### src/rtl/arm_core_pkg.sv
// Shared types for the ARM core front end: fetch FSM states, PC increment and
// the default prefetch entry layout.
package arm_core_pkg;

    typedef enum logic [1:0] {
        RUN  = 2'd0,
        WAIT = 2'd1,
        DROP = 2'd2
    } fetch_state_t;

    localparam int PC_STEP      = 4;
    localparam int ENTRY_ADDR_W = 32;
    localparam int ENTRY_DATA_W = 32;

    typedef struct packed {
        logic [ENTRY_ADDR_W-1:0] pc;
        logic [ENTRY_DATA_W-1:0] instr;
    } fetch_entry_t;

endpackage

### src/rtl/arm_fetch_unit_if.sv
// Fetch unit bus bundle: instruction memory port, branch redirect, decode
// handshake and FSM/FIFO observability.
interface arm_fetch_unit_if #(
    parameter int ADDR_W = 32,
    parameter int DATA_W = 32,
    parameter int DEPTH  = 2
);
    import arm_core_pkg::*;

    localparam int CNT_W = $clog2(DEPTH) + 1;

    logic              imem_req;
    logic [ADDR_W-1:0] imem_addr;
    logic              imem_rvalid;
    logic [DATA_W-1:0] imem_rdata;
    logic              br_taken;
    logic [ADDR_W-1:0] br_target;
    logic              if_valid;
    logic              if_ready;
    logic [DATA_W-1:0] if_instr;
    logic [ADDR_W-1:0] if_pc;
    fetch_state_t      fsm_state;
    logic [CNT_W-1:0]  fifo_count;

    // Decode handshake: a transfer happens on every rising edge where
    // if_valid && if_ready; if_valid never depends on if_ready.
    modport master (
        output imem_req, imem_addr, if_valid, if_instr, if_pc, fsm_state, fifo_count,
        input  imem_rvalid, imem_rdata, br_taken, br_target, if_ready
    );

    modport slave (
        input  imem_req, imem_addr, if_valid, if_instr, if_pc, fsm_state, fifo_count,
        output imem_rvalid, imem_rdata, br_taken, br_target, if_ready
    );

endinterface

### src/rtl/arm_prefetch_fifo.sv
// Small synchronous prefetch FIFO with push, pop and flush; flush wins over
// push and pop.
module arm_prefetch_fifo
    import arm_core_pkg::*;
#(
    parameter int  DEPTH   = 2,
    parameter type entry_t = fetch_entry_t
) (
    input  logic                 clk,
    input  logic                 rst,
    input  logic                 push,
    input  logic                 pop,
    input  logic                 flush,
    input  entry_t               din,
    output entry_t               dout,
    output logic [$clog2(DEPTH):0] count,
    output logic                 full,
    output logic                 empty
);
    localparam int PTR_W = $clog2(DEPTH);
    localparam int CNT_W = PTR_W + 1;

    entry_t           mem [DEPTH];
    logic [PTR_W-1:0] rd_ptr;
    logic [PTR_W-1:0] wr_ptr;
    logic             do_pop;

    assign do_pop = pop && !empty;
    assign full   = (count == CNT_W'(DEPTH));
    assign empty  = (count == '0);
    assign dout   = mem[rd_ptr];

    always_ff @(posedge clk) begin
        if (push && !flush) begin
            mem[wr_ptr] <= din;
        end
    end

    always_ff @(posedge clk or posedge rst) begin
        if (rst) begin
            rd_ptr <= '0;
            wr_ptr <= '0;
            count  <= '0;
        end else if (flush) begin
            rd_ptr <= '0;
            wr_ptr <= '0;
            count  <= '0;
        end else begin
            if (push) begin
                wr_ptr <= wr_ptr + PTR_W'(1);
            end
            if (do_pop) begin
                rd_ptr <= rd_ptr + PTR_W'(1);
            end
            count <= count + CNT_W'(push) - CNT_W'(do_pop);
        end
    end

endmodule

### src/rtl/arm_fetch_unit.sv
// Instruction fetch front end: single-outstanding imem reads into a prefetch
// FIFO, with branch redirect. Define FETCH_STATS_EN to add stat_flush_cnt.
module arm_fetch_unit
    import arm_core_pkg::*;
#(
    parameter int              ADDR_W   = 32,
    parameter int              DATA_W   = 32,
    parameter int              DEPTH    = 2,
    parameter logic [ADDR_W-1:0] RESET_PC = '0
) (
    input  logic             clk,
    input  logic             rst,
    arm_fetch_unit_if.master bus
`ifdef FETCH_STATS_EN
    ,
    output logic [15:0]      stat_flush_cnt
`endif
);
    localparam int CNT_W = $clog2(DEPTH) + 1;

    typedef struct packed {
        logic [ADDR_W-1:0] pc;
        logic [DATA_W-1:0] instr;
    } entry_t;

    fetch_state_t      state;
    logic [ADDR_W-1:0] pc;
    logic [ADDR_W-1:0] issued_pc;
    logic [CNT_W-1:0]  count;
    logic              full;
    logic              empty;
    logic              pop;
    logic              push;
    logic              issue;
    entry_t            head;
    entry_t            wr_entry;

    // A request goes out only if its response is sure to find a free slot,
    // counting a slot freed by this cycle's pop.
    assign pop      = !empty && bus.if_ready;
    assign issue    = !rst && (state == RUN) && !bus.br_taken && (!full || pop);
    assign push     = (state == WAIT) && bus.imem_rvalid && !bus.br_taken;
    assign wr_entry = '{pc: issued_pc, instr: bus.imem_rdata};

    arm_prefetch_fifo #(
        .DEPTH   (DEPTH),
        .entry_t (entry_t)
    ) u_fifo (
        .clk   (clk),
        .rst   (rst),
        .push  (push),
        .pop   (pop),
        .flush (bus.br_taken),
        .din   (wr_entry),
        .dout  (head),
        .count (count),
        .full  (full),
        .empty (empty)
    );

    assign bus.imem_req   = issue;
    assign bus.imem_addr  = pc;
    assign bus.if_valid   = !empty;
    assign bus.if_instr   = empty ? '0 : head.instr;
    assign bus.if_pc      = empty ? '0 : head.pc;
    assign bus.fsm_state  = state;
    assign bus.fifo_count = count;

    always_ff @(posedge clk or posedge rst) begin
        if (rst) begin
            state     <= RUN;
            pc        <= RESET_PC;
            issued_pc <= RESET_PC;
        end else if (bus.br_taken) begin
            pc <= bus.br_target & ~ADDR_W'(3);
            // An outstanding read becomes stale; if it lands now it is simply dropped.
            case (state)
                RUN:     state <= RUN;
                default: state <= bus.imem_rvalid ? RUN : DROP;
            endcase
        end else begin
            case (state)
                RUN: begin
                    if (issue) begin
                        issued_pc <= pc;
                        pc        <= pc + ADDR_W'(PC_STEP);
                        state     <= WAIT;
                    end
                end
                WAIT: begin
                    if (bus.imem_rvalid) begin
                        state <= RUN;
                    end
                end
                DROP: begin
                    if (bus.imem_rvalid) begin
                        state <= RUN;
                    end
                end
                default: state <= RUN;
            endcase
        end
    end

`ifdef FETCH_STATS_EN
    always_ff @(posedge clk or posedge rst) begin
        if (rst) begin
            stat_flush_cnt <= '0;
        end else if (bus.br_taken && (stat_flush_cnt != 16'hFFFF)) begin
            stat_flush_cnt <= stat_flush_cnt + 16'd1;
        end
    end
`endif

endmodule

### src/flat_wrapper.sv
// flat-port wrapper written by rule: the top's interface ports become plain ports
module arm_fetch_unit_flat import arm_core_pkg::*;
#(
    parameter int              ADDR_W   = 32,
    parameter int              DATA_W   = 32,
    parameter int              DEPTH    = 2,
    parameter logic [ADDR_W-1:0] RESET_PC = '0
)
  (clk, rst, bus_imem_req, bus_imem_addr, bus_if_valid, bus_if_instr, bus_if_pc, bus_fsm_state, bus_fifo_count, bus_imem_rvalid, bus_imem_rdata, bus_br_taken, bus_br_target, bus_if_ready);
  arm_fetch_unit_if #(.ADDR_W(ADDR_W), .DATA_W(DATA_W), .DEPTH(DEPTH)) bus_i ();
  input  logic clk;
  input  logic rst;
  output wire logic [$bits(bus_i.imem_req)-1:0] bus_imem_req;
  output wire logic [$bits(bus_i.imem_addr)-1:0] bus_imem_addr;
  output wire logic [$bits(bus_i.if_valid)-1:0] bus_if_valid;
  output wire logic [$bits(bus_i.if_instr)-1:0] bus_if_instr;
  output wire logic [$bits(bus_i.if_pc)-1:0] bus_if_pc;
  output wire logic [$bits(bus_i.fsm_state)-1:0] bus_fsm_state;
  output wire logic [$bits(bus_i.fifo_count)-1:0] bus_fifo_count;
  input wire logic [$bits(bus_i.imem_rvalid)-1:0] bus_imem_rvalid;
  input wire logic [$bits(bus_i.imem_rdata)-1:0] bus_imem_rdata;
  input wire logic [$bits(bus_i.br_taken)-1:0] bus_br_taken;
  input wire logic [$bits(bus_i.br_target)-1:0] bus_br_target;
  input wire logic [$bits(bus_i.if_ready)-1:0] bus_if_ready;
  assign bus_imem_req = bus_i.imem_req;
  assign bus_imem_addr = bus_i.imem_addr;
  assign bus_if_valid = bus_i.if_valid;
  assign bus_if_instr = bus_i.if_instr;
  assign bus_if_pc = bus_i.if_pc;
  assign bus_fsm_state = bus_i.fsm_state;
  assign bus_fifo_count = bus_i.fifo_count;
  assign bus_i.imem_rvalid = bus_imem_rvalid;
  assign bus_i.imem_rdata = bus_imem_rdata;
  assign bus_i.br_taken = bus_br_taken;
  assign bus_i.br_target = bus_br_target;
  assign bus_i.if_ready = bus_if_ready;
  arm_fetch_unit #(.ADDR_W(ADDR_W), .DATA_W(DATA_W), .DEPTH(DEPTH), .RESET_PC(RESET_PC)) u_core (.clk(clk), .rst(rst), .bus(bus_i));
endmodule
### config.mk
export PLATFORM = ihp-sg13g2
export DESIGN_NAME = arm_fetch_unit_flat
export DESIGN_NICKNAME = d
export VERILOG_FILES = /design/src/rtl/arm_core_pkg.sv /design/src/rtl/arm_fetch_unit_if.sv /design/src/rtl/arm_prefetch_fifo.sv /design/src/rtl/arm_fetch_unit.sv /design/src/flat_wrapper.sv
export SDC_FILE = /design/constraint.sdc
export NUM_CORES = 1
export LEC_CHECK = 0
export ABC_CLOCK_PERIOD_IN_PS = 1980
export BUFFER_PORTS_ARGS = -buffer_cell sg13g2_buf_2
export CORE_ASPECT_RATIO = 1.25
export CORE_MARGIN = 20
export CORE_UTILIZATION = 45
export DETAILED_ROUTE_END_ITERATION = 10
export GPL_ROUTABILITY_DRIVEN = 1
export MAX_ROUTING_LAYER = Metal4
export PLACE_DENSITY = 0.74
export SYNTH_ARGS = -nofsm -noshare
export SYNTH_HDL_FRONTEND = slang
export SYNTH_SLANG_ARGS = --single-unit
### constraint.sdc
create_clock -name clk -period 1.98 [get_ports clk]
set_input_delay 0.396 -clock clk [delete_from_list [all_inputs] [get_ports clk]]
set_output_delay 0.396 -clock clk [all_outputs]
set_load 0.1 [all_outputs]
==> metrics.txt, run 1 <==
layout cell share with drive strength beyond 1=20.8%; TAP cells=0; max-fanout violation count=1; total global-route track usage=10.1%; Max Fclk=554 MHz; Nets=1231; # clock sinks=190; Leak Pwr=1080 nW; Max IR drop VDD=4.53 mV; cell at the slowest stage of the critical path=dfrbpq_2; Clock Latency Late Sink=0.37 ns; commonest cells after routing, fill and taps aside=189 x dfrbpq_1, 165 x buf_2, 155 x mux2_1, 124 x tiehi, 102 x nand2_1; Worst Hold Class=in -> reg; # diodes=0; first-pass GRT wire length=45.7 mm; CP most frequent cell=buf_1; fin crit period=1.81 ns; TritonRoute pass-1 iters=5; RSZ-0062 raised after global routing=no; Fin Clk Skew=0.00668 ns; WHS=0.164 ns; DR vias/cell=5.39; antenna violations before repair=0; CTS Buffer Depth=3; CP Capture Type=output port; Netlist cell types=32; family with the most delay on the worst path=buffers and inverters; P&R area growth vs syn=25.6%; DRC=0; Seq/Total Area, Yosys=56.6%; cells after synthesis=795; H-tree levels=5; critical-path cell list=buf_8 -> buf_1 -> buf_1 -> nand2_1 -> a21oi_1 -> buf_2; total wire length=29.1 mm; Die ar.=53500 µm²; Worst Hold End=u_core.bus.fsm_state[1]; Starting DRT DRC Count=188; WP data arrival=1.41 ns; maxcap violations=0; crit path buf inv count=4; hold path startpoint=bus_imem_rvalid; CP Class=reg -> out; WL per Instance=25.0 µm; Placed Area=19100 µm²; Vias=6259; Final setup viols=0; final setup TNS=0 ns; failing checks=max-fanout violations; commonest non-fill, non-tap cell in the layout=dfrbpq_1; Seq cells post-synth=190; outcome=finished with violations; vias in the first global route=6855; Final period util=91.2%; RR Endpoint=u_core.u_fifo.mem[0][36]; Post-DP HPWL=23.0 mm; die width=211 µm; Starting Density=46.4%; Primary FF master, synth=dfrbpq_1; Worst-path clk slew=0.03 ns; fin area=20600 µm²; Die H=254 µm; Syn Area/Cell=20.7 µm²; Slew headroom=83.8%; Hold Path Stages=2; Reg2Reg Depth=7; Pins Over Slew Limit=0; global route total overflow=0; Setup crit start kind=flop; final hold vios=0; Req. time, crit path=1.58 ns; Crit path largest cell delay=0.25 ns; largest net degree at the start of global routing=17; R2R Setup Slk=0.30 ns; slew of the pin with the lowest slew margin=0.405 ns; Core ar.=35400 µm²; CTS tree=done; Ports=171; routability cong.=0.667; ANT nets after route=0; Pwr per Cell Area=570 nW/µm²; Crit Path Max Fanout=8; Post-Syn Area=16400 µm²; R2R Path Start=u_core.bus.fsm_state[0]; row cnt=55; CTS Buf Count=49; Buffers on Ports=164; root buffer cell=buf_8; Synthesis Warnings=1
==> cells in the mapped netlist (3+ instances only) <==
cell type	count	share of area, %
nand2_1	102	4.5
nand3_1	11	0.61
inv_1	10	0.33
dfrbpq_1	190	57
nor2b_1	6	0.33
buf_1	37	1.6
nor2_1	10	0.44
a21oi_1	67	3.7
buf_8	14	2.0
mux2_1	155	17
and3_1	3	0.23
o21ai_1	30	1.7
buf_4	6	0.53
xor2_1	5	0.44
nor3_1	6	0.33
or4_1	3	0.26
xnor2_1	24	2.1
and4_1	4	0.35
nor4_1	14	0.93
nand4_1	9	0.60
nand2b_1	65	3.6
buf_2	10	0.55
==> logic make-up (layout without fill, tap and decap cells) <==
family                    count (synthesis)  count (layout)  share of synthesized area (%)
and+or+nand+nor                         243             243                           13.0
DFF                                     190             190                           56.6
muxes                                   155             155                           17.1
AOI/OAI and AO/OA                        99              99                           5.50
buffers and inverters                    77             318                           5.06
xor gates and xnor gates                 29              29                           2.56
other                                     2             128                         0.0883
==> repair_timing <==
item                                    CTS  global route
endpoints found under the hold margin     0             0
gates resized for setup                   1             7
hold buffers                              0             0
endpoints found under the setup margin   18            20
setup buffers                             0             0
==> layer usage <==
metal | vias up | routed length, µm | global-route usage, %
Metal1 | 3480 | - | -
Metal2 | 2730 | 15800 | 17.9
Metal3 | 49 | 13100 | 12.0
Metal4 | 0 | 188 | 0
Metal5 | - | 0 | -
==> how the worst max path moves through the flow <==
stage	from	endpoint	slack, ns	cells past startpoint
floorplan	u_core.u_fifo.count[0]	bus_if_instr[22]	0.08	4
global placement	rst	u_core.bus.imem_addr[31]	0.29	7
detailed placement	bus_imem_rvalid	u_core.u_fifo.mem[0][36]	0.25	7
CTS	u_core.u_fifo.rd_ptr	bus_if_instr[23]	0.05	6
global route	u_core.u_fifo.rd_ptr	bus_if_instr[23]	0.04	6
finish	u_core.u_fifo.rd_ptr	bus_if_instr[27]	0.17	6
==> state kept, by name, summed over array words and instances, names as in the netlist <==
register / count
u_core.bus.fsm_state: 2
u_core.bus.imem_addr: 30
u_core.issued_pc: 30
u_core.u_fifo.count: 2
u_core.u_fifo.mem: 124
u_core.u_fifo.rd_ptr: 1
u_core.u_fifo.wr_ptr: 1
==> layout make-up <==
type                            count  area (µm²)
Sequential cell                   190        9310
Clock inverter                      2        10.9
Timing Repair Buffer              257        2550
Inverter                           10        54.4
Multi-Input combinational cell    526        6290
Clock buffer                       49        1500
Fill cell                        1778       14800
Tie cell                          128         929
==> power by group <==
group / switching (mW) / internal (mW) / total (mW)
combinational: 0.799 / 0.676 / 1.48
clock: 1.14 / 2.40 / 3.54
sequential: 0.364 / 6.38 / 6.75
total: 2.30 / 9.46 / 11.8
==> per-stage QoR <==
step | instances | util, % | setup slack (ns) | power, mW
global route | 1162 | 58.3 | 0.0404 | 12.2
finish | 1162 | 58.3 | 0.174 | 11.8
global placement | 1110 | 53.9 | 0.285 | 8.22
floorplan | 921 | - | 0.0802 | 7.88
CTS | 1162 | 58.2 | 0.0484 | 11.8
detailed placement | 1111 | 53.9 | 0.251 | 8.28
Power figures use the tool's default switching activity.
==> run 2: changes to the inputs <==
Settings changed: CORE_UTILIZATION 45 to 50, PLACE_DENSITY 0.74 to 0.8.
==> metrics.txt, run 2 (synthesis gave the netlist of run 1 again) <==
Clock Latency Late Sink=0.38 ns (was 0.37 ns); Pins Over Slew Limit=0 (unchanged); TritonRoute pass-1 iters=4 (was 5); WP data arrival=1.45 ns (was 1.41 ns); Hold Path Stages=2 (unchanged); Setup crit start kind=flop (unchanged); Leak Pwr=848 nW (was 1080 nW); Ports=171 (unchanged); first-pass GRT wire length=45.7 mm (about the same); CTS tree=done (unchanged); total global-route track usage=11.2% (was 10.1%); # clock sinks=190 (unchanged); Crit path depth=6 (unchanged); Reg2Reg Depth=6 (was 7); routability cong.=0.701 (was 0.667); Crit Path Max Fanout=8 (unchanged); vias in the first global route=6729 (was 6855); global route total overflow=0 (unchanged); failing checks=max-fanout violations (unchanged); Max IR drop VDD=18.9 mV (was 4.53 mV); Metal4 WL=487 µm (was 188 µm); final hold vios=0 (unchanged); fin area=20600 µm² (about the same); crit path buf inv count=4 (unchanged); Die ar.=49100 µm² (was 53500 µm²); Final setup viols=0 (unchanged); slew of the pin with the lowest slew margin=0.367 ns (was 0.405 ns); family with the most delay on the worst path=buffers and inverters (unchanged); P&R area growth vs syn=25.2% (was 25.6%); Core ar.=31800 µm² (was 35400 µm²); CP most frequent cell=buf_2 (was buf_1); R2R Setup Slk=0.46 ns (was 0.30 ns); row cnt=52 (was 55); antenna violations before repair=0 (unchanged); CP Class=reg -> out (unchanged); Nets=1239 (was 1231); H-tree levels=5 (unchanged); Vias=6282 (was 6259); Final period util=93.0% (was 91.2%); Largest register FFs=124 (unchanged); Post-DP HPWL=23.1 mm (was 23.0 mm); # diodes=0 (unchanged); CTS Buffer Depth=3 (unchanged); Req. time, crit path=1.58 ns (about the same); Worst Hold Class=in -> reg (unchanged); die width=202 µm (was 211 µm); commonest cells after routing, fill and taps aside=189 x dfrbpq_1, 164 x buf_2, 155 x mux2_1, 124 x tiehi, 102 x nand2_1 (was 189 x dfrbpq_1, 165 x buf_2, 155 x mux2_1, 124 x tiehi, 102 x nand2_1); Worst-path clk slew=0.03 ns (about the same); DR vias/cell=5.37 (was 5.39); Layout fillers=1516 (was 1778); outcome=finished with violations (unchanged); cell at the slowest stage of the critical path=dfrbpq_1 (was dfrbpq_2); Max Fclk=543 MHz (was 554 MHz); Crit path largest cell delay=0.24 ns (was 0.25 ns); R2R Path Start=u_core.bus.imem_addr[4] (was u_core.bus.fsm_state[0]); CP Capture Type=output port (unchanged); Placed Area=19000 µm² (was 19100 µm²); hold path startpoint=bus_imem_rvalid (unchanged); final setup TNS=0 ns (unchanged); WL Metal3=12.8 mm (was 13.1 mm); max-fanout violation count=1 (unchanged); root buffer cell=buf_8 (unchanged); TAP cells=0 (unchanged); fin crit period=1.84 ns (was 1.81 ns); Worst Hold End=u_core.bus.fsm_state[1] (unchanged); RR Endpoint=u_core.bus.imem_addr[30] (was u_core.u_fifo.mem[0][36]); Die H=243 µm (was 254 µm); largest net degree at the start of global routing=17 (unchanged); Starting Density=51.7% (was 46.4%); ANT nets after route=0 (unchanged); RSZ-0062 raised after global routing=no (unchanged); total wire length=29.5 mm (was 29.1 mm); layout cell share with drive strength beyond 1=20.0% (was 20.8%); CTS Buf Count=49 (unchanged); Pwr per Cell Area=572 nW/µm² (was 570 nW/µm²); DRC=0 (unchanged); commonest non-fill, non-tap cell in the layout=dfrbpq_1 (unchanged); WL per Instance=25.3 µm (was 25.0 µm); CTS Hold Buffers Added=0 (unchanged); DRT Metal2 WL=16.3 mm (was 15.8 mm); maxcap violations=0 (unchanged); WHS=0.154 ns (was 0.164 ns); Biggest register=u_core.u_fifo.mem (unchanged); Slew headroom=85.4% (was 83.8%); critical-path cell list=nor2_1 -> buf_8 -> buf_1 -> buf_2 -> a21oi_1 -> buf_2 (was buf_8 -> buf_1 -> buf_1 -> nand2_1 -> a21oi_1 -> buf_2); Starting DRT DRC Count=300 (was 188); Buffers on Ports=164 (unchanged); Fin Clk Skew=0.0103 ns (was 0.00668 ns)
==> run 2: through the flow <==
| stage | util [%] | cells | power (mW) | worst slack [ns] |
|---|---|---|---|---|
| after global routing | 64.7 | 1170 | 12.2 | 0.00726 |
| after detailed placement | 59.9 | 1119 | 8.28 | 0.350 |
| final | 64.7 | 1170 | 11.8 | 0.138 |
| after floorplan | - | 921 | 7.88 | 0.0802 |
| after CTS | 64.7 | 1170 | 11.8 | 0.0140 |
| after global placement | 59.9 | 1119 | 8.21 | 0.380 |
==> run 2: final cells by class <==
class                           instances  area (µm²)  area share (%)
Clock buffer                           49        1500            7.31
Clock inverter                          2        10.9          0.0529
Inverter                               10        54.4           0.265
Multi-Input combinational cell        526        6280            30.5
Sequential cell                       190        9310            45.2
Tie cell                              128         929            4.51
Timing Repair Buffer                  265        2490            12.1
==> run 2: worst max-delay path by stage <==
stage	endpoint	slack, ns	from
2_1_floorplan	bus_if_instr[22]	0.08	u_core.u_fifo.count[0]
3_3_place_gp	u_core.issued_pc[28]	0.38	rst
3_5_place_dp	u_core.issued_pc[29]	0.35	rst
4_1_cts	bus_if_instr[6]	0.01	u_core.u_fifo.rd_ptr
5_1_grt	bus_if_instr[1]	0.007	u_core.u_fifo.rd_ptr
6_report	bus_if_instr[10]	0.14	u_core.u_fifo.count[1]
==> run 2: metal layers <==
metal   up-vias  part of all wire, %  track usage (%)
Metal1     3493                    -                -
Metal2     2721                   55             20.6
Metal3       68                   43             12.6
Metal4        0                  1.6           0.0548
Metal5        -                    0                -
==> run 2: where the power goes <==
part	internal, mW	switching [mW]
Clock	2.40	1.14
Combinational	0.667	0.809
Sequential	6.38	0.371
==> run 2: what timing repair did <==
action,CTS,global route
gates resized for setup,2,2
pin swaps,0,0
setup buffers,0,0
gates cloned,0,0
endpoints found under the setup margin,2,21
==> run 3: changes to the inputs <==
Settings changed: ABC_AREA set to 1.
==> metrics.txt, run 3 <==
Syn Area/Cell=15.7 µm² (was 20.7 µm²); Final setup viols=5 (was 0); Starting Density=50.9% (was 51.7%); # clock sinks=190 (unchanged); WP data arrival=2.27 ns (was 1.45 ns); Largest register FFs=124 (unchanged); routability cong.=0.700 (was 0.701); Ports=171 (unchanged); cells after synthesis=1018 (was 795); Worst Setup EP=u_core.bus.imem_addr[31] (was bus_if_instr[10]); Seq/Total Area, Yosys=58.4% (was 56.6%); CP Class=reg -> reg (was reg -> out); DR vias/cell=5.36 (was 5.37); Crit path largest cell delay=0.19 ns (was 0.24 ns); Leak Pwr=766 nW (was 848 nW); Nets=1518 (was 1239); Post-synth top cells=238 x o21ai_1, 193 x nand2_1, 190 x dfrbpq_1 (was 190 x dfrbpq_1, 155 x mux2_1, 102 x nand2_1); failing checks=max-fanout violations, negative setup slack (was max-fanout violations); layout cell share with drive strength beyond 1=22.3% (was 20.0%); Psw=5.16 mW (was 2.32 mW); RR Endpoint=u_core.bus.imem_addr[31] (was u_core.bus.imem_addr[30]); Core ar.=31300 µm² (was 31800 µm²); TAP cells=0 (unchanged); antenna violations before repair=0 (unchanged); final hold vios=0 (unchanged); maxcap violations=0 (unchanged); area leader, netlist=dfrbpq_1 (unchanged); CTS Buf Count=49 (unchanged); total wire length=32.6 mm (was 29.5 mm); Die H=240 µm (was 243 µm); Synthesis Warnings=1 (unchanged); most area-consuming cells after synthesis=dfrbpq_1 58%, o21ai_1 14%, nand2_1 8.8% (was dfrbpq_1 57%, mux2_1 17%, nand2_1 4.5%); Post-Syn Area=15900 µm² (was 16400 µm²); post-placement cell count=1380 (was 1119); RSZ-0062 raised after global routing=yes (was no); Slew headroom=86.2% (was 85.4%); Starting DRT DRC Count=350 (was 300); Worst Hold Class=in -> reg (unchanged); WHS=0.196 ns (was 0.154 ns); Crit Path Max Fanout=4 (was 8); most used standard cell by instance count after synthesis=o21ai_1 (was dfrbpq_1); Placed Area=20000 µm² (was 19000 µm²); Fin Clk Skew=0.00647 ns (was 0.0103 ns); Final period util=103% (was 93.0%); ANT nets after route=0 (unchanged); H-tree levels=5 (unchanged); # diodes=0 (unchanged); Pwr per Cell Area=743 nW/µm² (was 572 nW/µm²); die width=200 µm (was 202 µm); Netlist cell types=20 (was 32); Max Fclk=491 MHz (was 543 MHz); Finished Layout Cells=1451 (was 1170); CP startpoint=u_core.bus.imem_addr[4] (was u_core.u_fifo.count[1]); Biggest register=u_core.u_fifo.mem (unchanged); Clock Latency Late Sink=0.37 ns (was 0.38 ns); slew of the pin with the lowest slew margin=0.347 ns (was 0.367 ns); Clk pwr share=22.0% (was 30.1%); sequential power share=47.4% (was 57.4%); TritonRoute pass-1 iters=4 (unchanged); Vias=7775 (was 6282); commonest cells after routing, fill and taps aside=238 x o21ai_1, 192 x nand2_1, 183 x dfrbpq_1, 153 x inv_1, 151 x buf_2 (was 189 x dfrbpq_1, 164 x buf_2, 155 x mux2_1, 124 x tiehi, 102 x nand2_1); DRT Metal2 WL=17.8 mm (was 16.3 mm); Metal4 WL=950 µm (was 487 µm); Req. time, crit path=2.21 ns (was 1.58 ns); Primary FF master, synth=dfrbpq_1 (unchanged); Post-DP HPWL=25.5 mm (was 23.1 mm); WL Metal3=13.8 mm (was 12.8 mm); WL per Instance=22.4 µm (was 25.3 µm); Setup crit start kind=flop (unchanged); commonest non-fill, non-tap cell in the layout=o21ai_1 (was dfrbpq_1); Buffers on Ports=164 (unchanged); R2R Setup Slk=-0.06 ns (was 0.46 ns); max-fanout violation count=1 (unchanged); fin crit period=2.04 ns (was 1.84 ns); CTS Hold Buffers Added=0 (unchanged); DRC=0 (unchanged); global route total overflow=0 (unchanged); first-pass GRT wire length=50.8 mm (was 45.7 mm); Pint=11.0 mW (was 9.45 mW); root buffer cell=buf_8 (unchanged); P&R area growth vs syn=36.0% (was 25.2%); Comb pwr share=30.6% (was 12.5%); Reg2Reg Depth=14 (was 6); Final Worst Setup Slack=-0.0580 ns (was 0.138 ns); outcome=finished with violations (unchanged); vias in the first global route=7751 (was 6729); CTS tree=done (unchanged); Max IR drop VDD=8.69 mV (was 18.9 mV); largest net degree at the start of global routing=17 (unchanged); Seq cells post-synth=190 (unchanged); fin area=21700 µm² (was 20600 µm²); row cnt=52 (unchanged); crit path buf inv count=2 (was 4); switching share of power=32.0% (was 19.7%); CTS Buffer Depth=3 (unchanged); Worst-path clk slew=0.03 ns (about the same); family with the most delay on the worst path=simple AND/OR/NAND/NOR gates (was buffers and inverters); Pins Over Slew Limit=0 (unchanged); cell at the slowest stage of the critical path=dfrbpq_2 (was dfrbpq_1); critical-path cell list=inv_1 -> nor3_2 -> nand4_1 -> nor3_2 -> nand4_1 -> buf_2 -> nor3_2 -> nand4_1 -> nor3_2 -> nand4_1 -> nor3_2 -> nand4_1 -> nand2_1 -> nand3_1 (was nor2_1 -> buf_8 -> buf_1 -> buf_2 -> a21oi_1 -> buf_2); post-synth top area share=58.4% (was 56.6%); R2R Path Start=u_core.bus.imem_addr[4] (unchanged); worst slack, placed=-0.140 ns (was 0.350 ns); Die ar.=47900 µm² (was 49100 µm²); CP Capture Type=flop (was output port); total global-route track usage=12.5% (was 11.2%); Crit path depth=14 (was 6)
==> run 3: changes by cell type in the layout (fill, tap and decap cells not counted), sizes merged, moves of 61 or more <==
cell,change
o21ai,+208
buf,+61
inv,+143
mux2,-155
nand2,+91
nand2b,-61
==> run 3: worst min-delay path by stage <==
stage	from	to	slack [ns]	depth (start not counted)
floorplan	u_core.u_fifo.mem[1][0]	u_core.u_fifo.mem[1][0]	0.27	2
global placement	u_core.u_fifo.mem[1][27]	u_core.u_fifo.mem[1][27]	0.28	2
detailed placement	u_core.u_fifo.mem[1][1]	u_core.u_fifo.mem[1][1]	0.28	2
CTS	bus_br_target[3]	u_core.bus.imem_addr[3]	0.17	3
global route	bus_br_target[3]	u_core.bus.imem_addr[3]	0.17	3
finish	bus_br_target[3]	u_core.bus.imem_addr[3]	0.20	3
==> run 3: layer usage <==
metal,share of wire (%),GRT usage (%)
Metal4,2.9,0.0183
Metal5,0,-
Metal2,55,23.6
Metal3,42,13.8
==> run 3: logic make-up after synthesis <==
group / share of synthesized area [%]
AO/OA/AOI/OAI: 19.2
XOR/XNOR: 1.18
buffers and inverters: 8.42
flip-flops: 58.4
other: 0.0910
AND/OR/NAND/NOR: 12.7
==> run 3: stage by stage <==
| step | total power, mW | utilization [%] | setup TNS (ns) |
|---|---|---|---|
| finish | 16.1 | 69.2 | -0.127 |
| global route | 16.8 | 69.2 | -1.06 |
| CTS | 16.2 | 68.9 | -0.0647 |
| detailed placement | 12.6 | 63.7 | -0.403 |
| global placement | 12.4 | 63.7 | 0 |
| floorplan | 11.0 | - | -1.57 |
==> run 3: power groups by stage <==
stage	combinational (mW)	clock, mW	sequential, mW
after floorplan	3.06	0	7.92
after global placement	4.77	0	7.62
after detailed placement	4.89	0	7.67
after CTS	4.93	3.59	7.63
after global routing	5.30	3.75	7.73
final	4.94	3.54	7.63
==> run 3: what timing repair did <==
item | CTS | global route
pin swaps | 5 | 5
setup buffers | 11 | 7
endpoints found under the setup margin | 8 | 49
gates resized for setup | 4 | 12
==> run 3: layout make-up <==
| type | instances | area (µm²) |
|---|---|---|
| Tie cell | 128 | 929 |
| Clock buffer | 51 | 1520 |
| Inverter | 153 | 840 |
| Multi-Input combinational cell | 603 | 5630 |
| Timing Repair Buffer | 324 | 3440 |
| Clock inverter | 2 | 10.9 |
| Fill cell | 1487 | 9640 |
| Sequential cell | 190 | 9320 |
==> run 3: worst reg2reg max path: cells and delay by family, from the launching register on <==
kind | cells | stage delay, ns
buffers and inverters | 2 | 0.17
DFF | 1 | 0.19
and+or+nand+nor | 12 | 1.54
